===== config.mk =====
export PLATFORM = ihp-sg13g2
export DESIGN_NAME = swat_le_loader
export DESIGN_NICKNAME = d
export VERILOG_FILES = /design/src/rtl/swat_le_loader.sv
export SDC_FILE = /design/constraint.sdc
export NUM_CORES = 1
export LEC_CHECK = 0
export BUFFER_PORTS_ARGS = -buffer_cell sg13g2_buf_2
export CORE_ASPECT_RATIO = 1.1
export CORE_MARGIN = 25
export CORE_UTILIZATION = 35
export DETAILED_ROUTE_END_ITERATION = 10
export SYNTH_ARGS = -nofsm -noshare
export SYNTH_HDL_FRONTEND = slang
export SYNTH_SLANG_ARGS = --single-unit

===== constraint.sdc =====
create_clock -name user_clk -period 2.3 [get_ports user_clk]
set_clock_uncertainty 0.2 [all_clocks]
set_input_delay 0.23 -clock user_clk [delete_from_list [all_inputs] [get_ports user_clk]]
set_output_delay 0.23 -clock user_clk [all_outputs]
set_load 0.1 [all_outputs]

===== src/rtl/swat_le_loader.sv =====
// -----------------------------------------------------------------------------
// swat_le_loader
//
// Consumes the SWAT_LE software register in the user_clk domain. The 32-bit
// word from the PPC has to pass a stability filter before it is accepted.
// Rising edges of its load-enable bit (and, when built with the clear feature,
// its clear bit) become single-word writes or a full sweep-clear on the SWAT
// lookup-table port, which uses a ready handshake. It also counts completed
// loads and dropped load requests.
//
// Build option:
//   SWAT_LE_CLEAR_EN  define to include the clr bit, the CLEAR state and the
//                     sweep counter. When it is undefined, sw_reg[30] is
//                     ignored.
//
// Parameters:
//   ADDR_W         table address width (1..10), taken from sw_reg[20 +: ADDR_W]
//   DATA_W         table data width (1..20), taken from sw_reg[DATA_W-1:0]
//   STABLE_CYCLES  consecutive matching samples needed to accept a word (>=1)
//
// Ports:
//   user_clk    in   sole clock
//   user_rst_n  in   asynchronous active-low reset
//   sw_reg      in   [31] le, [30] clr, [29:20] addr, [19:0] data
//   tbl_ready   in   table accepts a write this cycle
//   tbl_we      out  write strobe; a write completes when tbl_we && tbl_ready
//   tbl_addr    out  write address
//   tbl_data    out  write data
//   busy        out  FSM not idle
//   load_count  out  completed load writes (wraps)
//   drop_count  out  dropped load requests (saturates at 255)
// -----------------------------------------------------------------------------
module swat_le_loader #(
  parameter int ADDR_W        = 8,
  parameter int DATA_W        = 16,
  parameter int STABLE_CYCLES = 2
) (
  input  logic              user_clk,
  input  logic              user_rst_n,
  input  logic [31:0]       sw_reg,
  input  logic              tbl_ready,
  output logic              tbl_we,
  output logic [ADDR_W-1:0] tbl_addr,
  output logic [DATA_W-1:0] tbl_data,
  output logic              busy,
  output logic [15:0]       load_count,
  output logic [7:0]        drop_count
);

  localparam int                CNT_W     = (STABLE_CYCLES > 1) ? $clog2(STABLE_CYCLES) : 1;
  localparam logic [CNT_W-1:0]  CNT_MAX   = CNT_W'(STABLE_CYCLES - 1);
  localparam logic [ADDR_W-1:0] ADDR_LAST = '1;

`ifdef SWAT_LE_CLEAR_EN
  typedef enum logic [1:0] {ST_IDLE, ST_WRITE, ST_CLEAR} state_t;
`else
  typedef enum logic [1:0] {ST_IDLE, ST_WRITE} state_t;
`endif

  // Stability filter and edge-detect state
  logic [31:0]       r_s0;
  logic [CNT_W-1:0]  r_cnt;
  logic [31:0]       r_acc;
  logic              r_le_d;
`ifdef SWAT_LE_CLEAR_EN
  logic              r_clr_d;
`endif

  // FSM and registered outputs
  state_t            r_state;
  logic              r_we;
  logic [ADDR_W-1:0] r_addr;
  logic [DATA_W-1:0] r_data;
  logic              r_busy;
  logic [15:0]       r_load_count;
  logic [7:0]        r_drop_count;

  logic              w_le_rise;
  logic              w_drop;
  logic              w_unused;

  // A word is accepted only after it has been sampled identically on
  // STABLE_CYCLES+1 consecutive edges. Any change restarts the count.
  // NOTE: sequential state uses nonblocking (<=) assignments, so every
  // register here samples pre-edge values regardless of statement order.
  always_ff @(posedge user_clk or negedge user_rst_n) begin
    if (!user_rst_n) begin
      r_s0   <= '0;
      r_cnt  <= '0;
      r_acc  <= '0;
      r_le_d <= 1'b0;
`ifdef SWAT_LE_CLEAR_EN
      r_clr_d <= 1'b0;
`endif
    end else begin
      r_s0 <= sw_reg;
      if (sw_reg != r_s0) begin
        r_cnt <= '0;
      end else begin
        if (r_cnt != CNT_MAX) r_cnt <= r_cnt + CNT_W'(1);
        if (r_cnt == CNT_MAX) r_acc <= sw_reg;
      end
      r_le_d <= r_acc[31];
`ifdef SWAT_LE_CLEAR_EN
      r_clr_d <= r_acc[30];
`endif
    end
  end

  assign w_le_rise = r_acc[31] & ~r_le_d;

`ifdef SWAT_LE_CLEAR_EN
  logic w_clr_rise;
  assign w_clr_rise = r_acc[30] & ~r_clr_d;
  // A load request is lost if the FSM is busy, or if it coincides with a
  // clear request (the clear takes priority).
  assign w_drop     = w_le_rise & ((r_state != ST_IDLE) | w_clr_rise);
`else
  assign w_drop     = w_le_rise & (r_state == ST_WRITE);
`endif

  // Fields of the accepted word that the table port does not use.
  assign w_unused = ^r_acc;

  // The write strobe and the address/data are registered. They change only
  // when the FSM changes state or a write is accepted, so they stay stable
  // while the table holds off.
  always_ff @(posedge user_clk or negedge user_rst_n) begin
    if (!user_rst_n) begin
      r_state      <= ST_IDLE;
      r_we         <= 1'b0;
      r_addr       <= '0;
      r_data       <= '0;
      r_busy       <= 1'b0;
      r_load_count <= '0;
      r_drop_count <= '0;
    end else begin
      if (w_drop && (r_drop_count != 8'hFF)) r_drop_count <= r_drop_count + 8'd1;

      unique case (r_state)
        ST_IDLE: begin
`ifdef SWAT_LE_CLEAR_EN
          if (w_clr_rise) begin
            r_state <= ST_CLEAR;
            r_we    <= 1'b1;
            r_busy  <= 1'b1;
            r_addr  <= '0;
            r_data  <= '0;
          end else
`endif
          if (w_le_rise) begin
            r_state <= ST_WRITE;
            r_we    <= 1'b1;
            r_busy  <= 1'b1;
            r_addr  <= r_acc[20 +: ADDR_W];
            r_data  <= r_acc[DATA_W-1:0];
          end
        end

        ST_WRITE: begin
          if (tbl_ready) begin
            r_load_count <= r_load_count + 16'd1;
            r_state      <= ST_IDLE;
            r_we         <= 1'b0;
            r_busy       <= 1'b0;
          end
        end

`ifdef SWAT_LE_CLEAR_EN
        // tbl_addr doubles as the sweep counter; data stays zero.
        ST_CLEAR: begin
          if (tbl_ready) begin
            if (r_addr == ADDR_LAST) begin
              r_state <= ST_IDLE;
              r_we    <= 1'b0;
              r_busy  <= 1'b0;
            end else begin
              r_addr <= r_addr + ADDR_W'(1);
            end
          end
        end
`endif

        default: begin
          r_state <= ST_IDLE;
          r_we    <= 1'b0;
          r_busy  <= 1'b0;
        end
      endcase
    end
  end

  assign tbl_we     = r_we;
  assign tbl_addr   = r_addr;
  assign tbl_data   = r_data;
  assign busy       = r_busy;
  assign load_count = r_load_count;
  assign drop_count = r_drop_count;

endmodule

# Word-level counts from Yosys, hierarchy flattened
# Cells that the tools add are included.
# totals
regBits	117
latchBits	0
ramBits	0
mem_bits_ro	0
input_bits	35
out_inout_bits	50
wordCells	36
mem_count	0
# op_classes
n_addsub	3
mul	0
n_div	0
magnitude_cmp	0
eq_ne	5
shift	0
n_mux	8
bitwise_logic	4
reduce_logical	6
# op_table
cell	count
!= test 32 bit	1
adder 16 x 1 -> 16 bit, second input constant	1
adder 8 x 1 -> 8 bit, second input constant	1
!= test 8 bit, second input constant	1
AND reduction 2 bit	4
two-way mux 1 bit	4
two-way mux 2 bit	2
!= test 2 bit, second input constant	2
one-hot mux 2 bit (2 select lines)	1
bitwise AND 1 bit	2
equality test 2 x 1 -> 1 bit, second input constant	1
zero test 2 bit	1
inverter 1 bit	2
one-hot mux 1 bit (2 select lines)	1
adder 1 bit, second input constant	1
logical AND 1 bit	1

# Depth between registers and ports, before layout
# Gate-level depths: netlist of run 1.
# logic_depth
depth_word	4
depth_mapped	7
mapped_depth_nobuf	5

# Worst setup path before layout of run 1
# OpenSTA, ideal clock, no wires.
# synth_path
kind	reg2reg
start	register, netlist name busy
end	register r_load_count[12], in the netlist load_count[12]
setup_time_ps	138
arrival_time_ps	1534
t_required_ps	1962
slack_ps	428
stages_incl_launch_ff	7
path_buffers	1
path_cell_list	dfrbpq_1 -> nand4_1 -> nor3_2 -> and4_1 -> buf_8 -> nand4_1 -> xnor2_1
# synth_lines
item	line_no	source
end signal: assignment	162	r_load_count <= r_load_count + 16'd1;
end: declaration	75	logic [15:0] r_load_count;

# Worst setup path in the final report of run 1
# layout_path
start	input sw_reg[29]
end	register r_acc[5]
# layout_between
elab_chain_len	3
# layout_rtl
item	line_no	source
start: declaration	40	input logic [31:0] sw_reg,
!= test 32 bit	97	if (sw_reg != r_s0) begin
inverter 1 bit (no source line)	--	
AND reduction 2 bit (no source line)	--	
end signal: assignment	101	if (r_cnt == CNT_MAX) r_acc <= sw_reg;
end: declaration	63	logic [31:0] r_acc;
# No other way between the ends.
# A chain may end at the register's enable or synchronous reset.

==> Flow_metrics.wiki, run 1 <==
{| class="wikitable"
! Metric !! Value
|-
| Biggest area consumer among synthesized cells || sg13g2_dfrbpq_1
|-
| Die area || between 0.03 and 0.04 sq mm
|-
| Number of detailed-route iterations in the first pass || 4
|-
| GRT Residual Overflow || 0
|-
| Metal3 wire len || between 5000 and 6000 microns
|-
| Final setup viols || 0
|-
| Initial antenna violation count || 0
|-
| Row cnt || 40
|-
| Detailed-routing wirelength on Metal2 || roughly 6800 microns
|-
| Portion of the post-synthesis area used by sequential elements || 69.9%
|-
| RD Place Congestion || 0.516
|-
| Failing checks || fanout limit
|-
| Net count after synthesis || between 300 and 400
|-
| Area share of xor/xnor cells in the synthesized design || between 10% and 20%
|-
| Global-route usage over all layers || about 4.7%
|-
| Half-perimeter wire length after detailed placement || about 9700 microns
|-
| # nets final || approximately 460
|-
| Crit-path max cell delay || between 0.3 and 0.4 ns
|-
| Launching element type of the critical path || primary input
|-
| Mapped Avg Cell Area || 27.9 sq um
|-
| DR vias/cell || roughly 5.7
|-
| CTS tree || built
|-
| Area after detailed placement || ~0.0084 sq mm
|-
| Count of buffers added by post-CTS timing repair for setup || 0
|-
| Final Cycle Share || 81.1%
|-
| Clock insertion delay at the later pin of the skew report || 0.29 ns
|-
| Initial core utilization || between 30% and 40%
|-
| Destination of the worst register-to-register timing path || r_acc[5]
|-
| Max Transition Viols Final || 0
|-
| Fmax || roughly 540 MHz
|-
| Total number of yosys warnings || 1
|-
| End of the critical path || r_acc[5]
|-
| Status || finished with violations
|-
| # Taps || 0
|-
| Total negative slack || 0 ns
|-
| DIE WIDTH || 190 microns
|-
| Root Driver || sg13g2_buf_8
|-
| Antenna fix cells || 0
|-
| Power Dens Cells || between 400 and 500 mW/mm^2
|-
| Worst R2R Start || r_s0[16]
|-
| Post-route cell area || a little under 0.01 sq mm
|-
| Clock transition at the registers of the reported paths || around 0.030 ns
|-
| Worst setup path start || sw_reg[29]
|-
| Time the final worst path needs with I/O delays and setup || about 1.9 ns
|-
| Num CTS Buffers || 17
|-
| Maximum vdd ir drop || between 9000 and 10000 uV
|-
| Height of the die || approximately 200 microns
|-
| Per-cell routed wire length || 29.8 microns
|-
| Setup crit end kind || register
|-
| Crit path arrival time || ~1.8 ns
|-
| Post-synth top area share || 69.9%
|-
| Vias after detailed routing || between 2000 and 2500
|-
| First-pass GRT wire length || 19900 microns
|-
| Number of global-route vias before repair || between 2000 and 3000
|-
| Synthesis-to-finish area growth || 28.9%
|-
| RSZ-0062 raised after global routing || false
|-
| Worst setup margin || about 0.43 ns
|-
| Dominant combinational cell family by area after synthesis || multiplexers
|-
| Worst setup timing slack at the placement stage || 0.473 ns
|-
| Max-cap violations || 0
|-
| Hold bufs inserted after CTS || 34
|-
| Share of final-layout standard cells stronger than drive strength 1 || approximately 25%
|-
| Detailed-routed wire length on Metal4 || about 37 microns
|-
| Compound-Gate Fraction of Synth Area || less than 1%
|-
| Detailed Route Iter0 Violations || 63
|-
| Clock buffer depth || 2
|-
| Largest net degree at the start of global routing || 17
|-
| Relative max-transition margin || approximately four fifths
|-
| Hold/Removal Path Class || register to register
|-
| Count of antenna-violating nets left after detailed routing || 0
|-
| Core box area || ~0.021 sq mm
|-
| CTS Sinks || between 100 and 150
|-
| Post-cts sizing count || 0
|-
| H-tree depth reported by CTS || 4
|-
| Number of remaining DRC errors || 0
|-
| Multiplexer area fraction after synthesis || roughly an eighth
|-
| CP Class || primary input to register
|-
| Number of cells produced by synthesis || between 200 and 300
|-
| Simple logic cell fraction of the synthesized area || 6.21%
|-
| Synth Cell Area || 0.00757 sq mm
|-
| Length in cells of the worst reg-to-reg path || 6
|-
| Internal reg-to-reg setup slack || 0.63 ns
|-
| I/O pin total || 85
|-
| Number of buffers added on ports || 84
|-
| Number of failing hold endpoints at the final stage || 0
|-
| Cells along the critical path || dlygate4sd3_1 > buf_2 > xnor2_1 > nand4_1 > nor4_1 > nand3_1 > buf_1 > mux2_1
|-
| Total detailed-routing wirelength || 12800 microns
|-
| Worst-path maximum fanout || 8
|-
| Actual transition at the worst max-transition pin || 0.487 ns
|-
| Crit path max-delay cell type || sg13g2_dlygate4sd3_1
|-
| Leakage power || about 790 nW
|-
| Number of distinct library cells after synthesis || 24
|-
| FF+latch count, synth || approximately 110
|-
| CP Data Required Time || ~2.3 ns
|-
| Max-fanout violation count || 1
|-
| Top area cells in the synthesized netlist || sg13g2_dfrbpq_1 (70%), sg13g2_mux2_1 (12%), sg13g2_xnor2_1 (9.6%), sg13g2_nand4_1 (1.9%), sg13g2_nand2_1 (0.96%)
|}
## layout by cell type, fill, tap and decap left out, types with 2 or more instances in the layout
master / instances
sg13g2_xor2_1: 4
sg13g2_nor4_1: 2
sg13g2_nor2_1: 3
sg13g2_nand2_1: 10
sg13g2_a21oi_1: 2
sg13g2_buf_2: 88
sg13g2_and4_1: 2
sg13g2_nand3_1: 7
sg13g2_and2_1: 2
sg13g2_buf_16: 16
sg13g2_mux2_1: 49
sg13g2_inv_1: 5
sg13g2_dlygate4sd3_1: 34
sg13g2_dfrbpq_1: 108
sg13g2_nand2b_1: 2
sg13g2_nor2b_1: 2
sg13g2_xnor2_1: 50
sg13g2_nand4_1: 13
sg13g2_buf_1: 22
## report_power, final
part | internal (mW) | switching [mW] | total (mW)
combinational | 0.0702 | 0.0556 | 0.126
sequential | 2.55 | 0.00639 | 2.55
clock | 1.05 | 0.521 | 1.57
total | 3.66 | 0.583 | 4.25
## through the flow
step                      power, mW  util (%)  std cells  hold WS [ns]
after floorplan                2.60         -        271      0.000603
after global placement         2.67      39.9        373        0.0245
after detailed placement       2.67      39.9        373        0.0260
after CTS                      4.29      46.2        428        0.0333
after global routing           4.36      46.2        428        0.0530
final                          4.25      46.2        428        0.0255
## worst min path at each step
stage | endpoint | from | depth (start not counted) | slack [ns]
3_3_place_gp | r_le_d | r_acc[31] | 0 | 0.02
6_report | r_le_d | r_acc[31] | 0 | 0.03
2_1_floorplan | r_le_d | r_acc[31] | 0 | 0.0006
3_5_place_dp | r_le_d | r_acc[31] | 0 | 0.03
4_1_cts | r_le_d | r_acc[31] | 0 | 0.03
5_1_grt | r_le_d | r_acc[31] | 0 | 0.05
## sequential cells by signal (all words and copies together) (netlist names)
register    count
r_le_d          1
r_cnt           1
load_count     16
drop_count      8
tbl_addr        8
r_acc          25
r_s0           32
busy            1
tbl_data       16
## synthesized netlist by cell type
cell type,instances
sg13g2_nor2_1,3
sg13g2_buf_1,4
sg13g2_nand2b_1,2
sg13g2_and2_1,2
sg13g2_a21oi_1,2
sg13g2_inv_1,1
sg13g2_buf_8,1
sg13g2_xnor2_1,50
sg13g2_and4_2,1
sg13g2_nand4_1,13
sg13g2_nor3_2,1
sg13g2_nor2b_1,2
sg13g2_xor2_1,4
sg13g2_or2_2,1
sg13g2_nor3_1,1
sg13g2_nor4_1,2
sg13g2_mux2_1,49
sg13g2_nand2_1,10
sg13g2_buf_4,3
sg13g2_dfrbpq_1,108
sg13g2_a21o_1,1
sg13g2_nand3_1,7
sg13g2_and3_1,1
sg13g2_and4_1,2
## kinds of logic after synthesis
logic type,Yosys count
compound gates,3
flops,108
buf+inv,9
simple gates,48
mux,49
xor+xnor,54
## critical path: cells and delay by family
kind          cells  cell delay (ns)
mux               1             0.17
buf+inv           3             0.66
simple gates      3             0.69
xor+xnor          1             0.08
## routing by layer
layer,GRT usage [%],part of all wire (%),up-vias
Metal1,-,-,1332
Metal2,11.2,53,1091
Metal3,7.76,46,7
Metal4,0,0.29,0
Metal5,0,0,-
## layout make-up
type,instances,area [sq um]
Fill cell,1174,11400
Timing Repair Buffer,144,1510
Inverter,1,5.44
Clock buffer,17,749
Clock inverter,4,21.8
Multi-Input combinational cell,154,2170
Sequential cell,108,5290
No activity file was read; power rests on OpenSTA's default activity.
==> inputs of run 2 (changes only) <==
==> constraint.sdc (replaced) <==
create_clock -name user_clk -period 1.69 [get_ports user_clk]
set_clock_uncertainty 0.2 [all_clocks]
set_input_delay 0.169 -clock user_clk [delete_from_list [all_inputs] [get_ports user_clk]]
set_output_delay 0.169 -clock user_clk [all_outputs]
set_load 0.1 [all_outputs]
==> run 2 against run 1 <==
Compared with the run above: the flow still finishes with violations (fanout limit); clock-buffer cell count up 11; final cell count is 2.6% higher; combinational power rose by 37%; first-iteration DRC count grew 67%; via count fell by 0.62%; flip-flop and latch count stayed put; sequential share of layout area down 1.1 points; routed wire length rose by 2.8%.
==> Flow_metrics.wiki, run 2 (synthesized netlist as in run 1, its figures left out) <==
{| class="wikitable"
! Metric !! Value
|-
| CP Class || primary input to register
|-
| Initial antenna violation count || 0
|-
| Hold/Removal Path Class || register to register
|-
| Worst setup margin || between 0.08 and 0.09 ns
|-
| Count of antenna-violating nets left after detailed routing || 0
|-
| Largest net degree at the start of global routing || 17
|-
| Register with the highest flop count || r_s0
|-
| Initial core utilization || a little over a third
|-
| I/O pin total || 85
|-
| First-pass GRT wire length || between 15000 and 20000 microns
|-
| DR vias/cell || between 5 and 6
|-
| Time the final worst path needs with I/O delays and setup || about 1.6 ns
|-
| Row cnt || 40
|-
| RD Place Congestion || between 0.5 and 0.6
|-
| Footprint of the multi-input gates || around 0.0022 sq mm
|-
| WHS Endpoint || r_le_d
|-
| Cells after DPL || approximately 380
|-
| Length in cells of the worst reg-to-reg path || 8
|-
| # nets final || approximately 460
|-
| Launching element type of the critical path || primary input
|-
| Core box area || 0.0211 sq mm
|-
| Number of filler instances in the final layout || around 1100
|-
| Vias after detailed routing || 2415
|-
| Setup crit end kind || register
|-
| Clock transition at the registers of the reported paths || roughly 0.030 ns
|-
| Total negative slack || 0 ns
|-
| Detailed-routed wire length on Metal4 || roughly 50 microns
|-
| CP Data Required Time || between 1.5 and 2 ns
|-
| Number of cells traversed by the worst hold path || 0
|-
| Power share of the sequential group || roughly 59%
|-
| Total detailed-routing wirelength || ~13000 microns
|-
| Clock insertion delay at the later pin of the skew report || roughly 0.30 ns
|-
| Antenna fix cells || 0
|-
| Worst R2R Start || r_s0[4]
|-
| Seq. cell area || around 0.0053 sq mm
|-
| CTS Sinks || ~110
|-
| Metal3 wire len || ~6000 microns
|-
| Most Frequent Cell on Critical Path || sg13g2_buf_2
|-
| Cell internal pwr || about 5.1 mW
|-
| Hold path start || r_acc[31]
|-
| Leakage power || about 800 nW
|-
| Num CTS Buffers || 17
|-
| Share of final-layout standard cells stronger than drive strength 1 || ~25%
|-
| Number of failing hold endpoints at the final stage || 0
|-
| GRT Residual Overflow || 0
|-
| Max-fanout violation count || 1
|-
| Per-cell routed wire length || between 20 and 30 microns
|-
| Number of buffers added on ports || 84
|-
| Logic pwr share || 2.9%
|-
| Height of the die || roughly 200 microns
|-
| H-tree depth reported by CTS || 4
|-
| Max-cap violations || 0
|-
| Actual transition at the worst max-transition pin || roughly 0.41 ns
|-
| Largest delay share family, worst path || buffers and inverters
|-
| Maximum vdd ir drop || around 7600 uV
|-
| Core Util, Final || between 40% and 50%
|-
| Power spent charging and discharging nets || a little over 800 uW
|-
| Number of remaining DRC errors || 0
|-
| Power Dens Cells || approximately 590 mW/mm^2
|-
| Number of global-route vias before repair || between 2000 and 3000
|-
| Cells along the critical path || dlygate4sd3_1 > buf_2 > xnor2_1 > nand4_1 > nor4_2 > buf_2 > nand3_1 > buf_2 > buf_8 > mux2_1
|-
| Detailed Route Iter0 Violations || between 100 and 150
|-
| Final setup viols || 0
|-
| Crit-path max cell delay || approximately 0.36 ns
|-
| Worst-path maximum fanout || 8
|-
| # Taps || 0
|-
| Crit path max-delay cell type || sg13g2_dlygate4sd3_1
|-
| Status || finished with violations
|-
| Worst setup timing slack at the placement stage || about 0.042 ns
|-
| Switching share of power || 14.0%
|-
| Crit path arrival time || about 1.6 ns
|-
| Final Cycle Share || between 90 and 100%
|-
| Clock network power share || around 38%
|-
| Detailed-routing wirelength on Metal2 || between 7000 and 8000 microns
|-
| DIE WIDTH || between 150 and 200 microns
|-
| Max Transition Viols Final || 0
|-
| Number of standard cells in the layout, taps in and fillers out || ~440
|-
| RSZ-0062 raised after global routing || false
|-
| Internal reg-to-reg setup slack || 0.21 ns
|-
| Clock buffer depth || 2
|-
| Global-route usage over all layers || 4.71%
|-
| Failing checks || fanout limit
|-
| Most frequent standard cell in the layout excluding fill and tap cells || sg13g2_dfrbpq_1
|-
| Destination of the worst register-to-register timing path || r_acc[15]
|-
| Flip-flop count of the largest register after layout || 32
|-
| Die area || a little under 0.04 sq mm
|-
| Fmax || around 620 MHz
|-
| Half-perimeter wire length after detailed placement || around 10000 microns
|-
| CTS tree || built
|-
| Number of detailed-route iterations in the first pass || 4
|-
| Relative max-transition margin || 83.7%
|-
| Worst path bufs/invs || 5
|-
| Most frequent cells in the layout || sg13g2_dfrbpq_1 (105), sg13g2_buf_2 (80), sg13g2_xnor2_1 (50)
|-
| Root Driver || sg13g2_buf_8
|-
| Synthesis-to-finish area growth || 31.6%
|-
| Largest registers || r_s0 (32), r_acc (25)
|}
run 2: changes by cell type in the layout (fill, tap and decap cells not counted), sizes merged:
cell / previous run / this run
buf: 127 / 135
dlygate4sd2: 0 / 3
run 2: final cells by class:
type | instances | area share [%]
repair buffers | 144 | 16.2
inverters | 1 | 0.0547
clock inverters | 4 | 0.219
multi-input cells | 154 | 22.0
flip-flops and latches | 108 | 53.2
clock buffers | 28 | 8.33
run 2: through the flow:
stage               area, sq um  hold slack [ns]  power, mW
global placement           8550           0.0158       3.63
floorplan                  7570         0.000603       3.54
global route               9960           0.0259       6.06
detailed placement         8550           0.0171       3.63
finish                     9960           0.0173       5.89
CTS                        9960           0.0239       5.95
run 2: worst max path at each step:
stage               cells past startpoint  slack (ns)        endpoint        from
floorplan                               6        0.04  load_count[12]        busy
CTS                                    10       0.007       r_acc[22]  sw_reg[19]
finish                                 10        0.09       r_acc[15]  sw_reg[29]
detailed placement                      9        0.04       r_acc[12]   sw_reg[0]
global route                           10       0.001       r_acc[15]  sw_reg[19]
global placement                        9        0.07        r_acc[5]   sw_reg[0]
run 2: repair_timing:
action                     4_1_cts  5_1_grt
setup buffers                    0        0
setup endpoints to repair        0       24
hold endpoints to repair        64        3
resized for setup                0        8
hold buffers                    34        3
run 2: per-layer routing:
layer   share of wire (%)  GRT usage [%]  vias to the layer above
Metal1                  -              -                     1353
Metal5                  0              0                        -
Metal3                 45           7.84                        6
Metal4               0.38              0                        0
Metal2                 54           11.3                     1056
run 2: power by group through the flow:
stage          registers, mW  logic, mW  clock network, mW
6_report                3.48      0.172               2.24
5_1_grt                 3.47      0.189               2.39
4_1_cts                 3.48      0.177               2.30
3_5_place_dp            3.51      0.127                  0
3_3_place_gp            3.51      0.123                  0
2_1_floorplan           3.51     0.0365                  0
==> inputs of run 3 (changes only) <==
--- a/config.mk
+++ b/config.mk
@@ -6,10 +6,12 @@
 export NUM_CORES = 1
 export LEC_CHECK = 0
 export BUFFER_PORTS_ARGS = -buffer_cell sg13g2_buf_2
+export CAP_MARGIN = 30
 export CORE_ASPECT_RATIO = 1.1
 export CORE_MARGIN = 25
 export CORE_UTILIZATION = 35
 export DETAILED_ROUTE_END_ITERATION = 10
+export SETUP_SLACK_MARGIN = 0.1
 export SYNTH_ARGS = -nofsm -noshare
 export SYNTH_HDL_FRONTEND = slang
 export SYNTH_SLANG_ARGS = --single-unit
==> run 3 against run 2 <==
Compared with the run above: the run still ends with fanout limit unresolved; fmax rose by 7.0%; flip-flop and latch count did not move; via count up 3.6%; worst hold slack improved by 0.0098 ns; first-iteration DRC count shrank 37%; register-to-register slack lost 0.02 ns; setup slack better by 0.11 ns; clock power barely moved; clock-buffer cell count stayed put; largest cell class unchanged.
==> Flow_metrics.wiki, run 3 (synthesized netlist as in run 1, its figures left out) <==
{| class="wikitable"
! Metric !! Value
|-
| Total detailed-routing wirelength || around 13000 microns
|-
| First-pass GRT wire length || between 20000 and 25000 microns
|-
| Number of failing hold endpoints at the final stage || 0
|-
| Leakage power || just under 800 nW
|-
| Number of remaining DRC errors || 0
|-
| Launching element type of the critical path || primary input
|-
| Half-perimeter wire length after detailed placement || roughly 9900 microns
|-
| Hold/Removal Path Class || register to register
|-
| Number of buffers added on ports || 84
|-
| Worst setup margin || about 0.19 ns
|-
| Failing checks || fanout limit
|-
| Register with the highest flop count || r_s0
|-
| RD Place Congestion || 0.512
|-
| Final setup viols || 0
|-
| Flip-flop count of the largest register after layout || 32
|-
| Metal3 wire len || 6280 microns
|-
| Worst-path maximum fanout || 7
|-
| Initial antenna violation count || 0
|-
| CTS tree || built
|-
| Hold path start || r_acc[31]
|-
| H-tree depth reported by CTS || 4
|-
| Max Transition Viols Final || 0
|-
| Time the final worst path needs with I/O delays and setup || 1.50 ns
|-
| Area after detailed placement || between 0.008 and 0.009 sq mm
|-
| CP Data Required Time || about 1.7 ns
|-
| Num CTS Buffers || 17
|-
| Max-cap violations || 0
|-
| Largest registers || r_s0 (32), r_acc (25)
|-
| Destination of the worst register-to-register timing path || r_acc[24]
|-
| Number of global-route vias before repair || 2954
|-
| Actual transition at the worst max-transition pin || 0.260 ns
|-
| Detailed-routing wirelength on Metal2 || 7020 microns
|-
| Final Cycle Share || 88.7%
|-
| Height of the die || 204 microns
|-
| Clock buffer depth || 2
|-
| Number of detailed-route iterations in the first pass || 4
|-
| DIE WIDTH || between 150 and 200 microns
|-
| Clock insertion delay at the later pin of the skew report || ~0.30 ns
|-
| DR vias/cell || 5.58
|-
| Largest net degree at the start of global routing || 17
|-
| Initial core utilization || a little over a third
|-
| Most frequent cells in the layout || sg13g2_dfrbpq_1 (102), sg13g2_buf_2 (91), sg13g2_xnor2_1 (50)
|-
| Detailed Route Iter0 Violations || 66
|-
| CP Class || primary input to register
|-
| Synthesis-to-finish area growth || 32.4%
|-
| I/O pin total || 85
|-
| Crit path arrival time || between 1 and 1.5 ns
|-
| Global-route usage over all layers || approximately 4.9%
|-
| Worst setup timing slack at the placement stage || around 0.050 ns
|-
| Count of antenna-violating nets left after detailed routing || 0
|-
| Worst setup path start || tbl_ready
|-
| CTS Sinks || about 110
|-
| # Taps || 0
|-
| Setup crit end kind || register
|-
| Root Driver || sg13g2_buf_8
|-
| Number of cells traversed by the worst hold path || 0
|-
| End of the critical path || load_count[12]
|-
| Detailed-routed wire length on Metal4 || 93 microns
|-
| Row cnt || 40
|-
| Share of final-layout standard cells stronger than drive strength 1 || around 28%
|-
| Clock transition at the registers of the reported paths || roughly 0.03 ns
|-
| # nets final || 470
|-
| Antenna fix cells || 0
|-
| Post-route cell area || about 0.01 sq mm
|-
| Fmax || ~670 MHz
|-
| Total negative slack || 0 ns
|-
| GRT Residual Overflow || 0
|-
| Per-cell routed wire length || 29.9 microns
|-
| Worst R2R Start || r_s0[24]
|-
| Vias after detailed routing || between 2000 and 3000
|-
| Maximum vdd ir drop || between 9000 and 10000 uV
|-
| Die area || roughly 0.039 sq mm
|-
| Core box area || 0.0211 sq mm
|-
| RSZ-0062 raised after global routing || true
|-
| Length in cells of the worst reg-to-reg path || 8
|-
| Relative max-transition margin || roughly nine tenths
|-
| Max-fanout violation count || 1
|-
| Power Dens Cells || roughly 590 mW/mm^2
|-
| Status || finished with violations
|-
| Most frequent standard cell in the layout excluding fill and tap cells || sg13g2_dfrbpq_1
|-
| Internal reg-to-reg setup slack || 0.19 ns
|}
[run 3: changes by cell type in the layout (fill, tap and decap cells not counted), moves of 2 or more]
cell,before,now
sg13g2_dlygate4sd2_1,3,1
sg13g2_dfrbpq_2,3,6
sg13g2_buf_8,6,4
sg13g2_buf_2,80,91
sg13g2_buf_4,1,3
sg13g2_dfrbpq_1,105,102
[run 3: worst min-delay path by stage]
stage,endpoint
global route,r_le_d
detailed placement,r_le_d
floorplan,r_le_d
finish,r_le_d
global placement,r_le_d
CTS,r_cnt
[run 3: layout make-up]
type	instances	area, sq um
fillers	1170	11100
flip-flops and latches	108	5300
multi-input cells	154	2200
repair buffers	153	1660
clock buffers	28	829
clock inverters	4	21.8
inverters	1	5.44
[run 3: stage by stage]
step,hold slack (ns),std cells,utilization [%],power (mW)
after floorplan,0.000603,271,-,3.55
after global placement,0.0239,378,40.4,3.63
after detailed placement,0.0229,378,40.4,3.64
after CTS,0.0143,444,47.0,5.93
after global routing,0.0531,448,47.4,6.06
final,0.0271,448,47.4,5.88
[run 3: timing repair]
item / 4_1_cts / 5_1_grt
endpoints found under the hold margin: 64 / 1
setup buffers: 0 / 3
setup endpoints to repair: 0 / 49
gates resized for setup: 0 / 12
hold buffers: 34 / 1
[run 3: worst max-delay path, cell delays in order]
cell and delay (ns):
sg13g2_dlygate4sd3_1 0.35, sg13g2_buf_2 0.09, sg13g2_nand4_1 0.17, sg13g2_nor3_2 0.16, sg13g2_and4_2 0.25, sg13g2_nand4_1 0.16, sg13g2_xnor2_1 0.12
[run 3: power by group]
part           switching [mW]  total (mW)  internal (mW)
combinational          0.0762       0.174         0.0977
sequential            0.00909        3.48           3.47
clock                   0.730        2.23           1.50
[run 3: per-layer routing]
layer	up-vias	track usage (%)	share of wire, %
Metal5	-	0	0
Metal4	0	0	0.69
Metal3	12	8.44	47
Metal2	1121	11.5	52
Metal1	1369	-	-
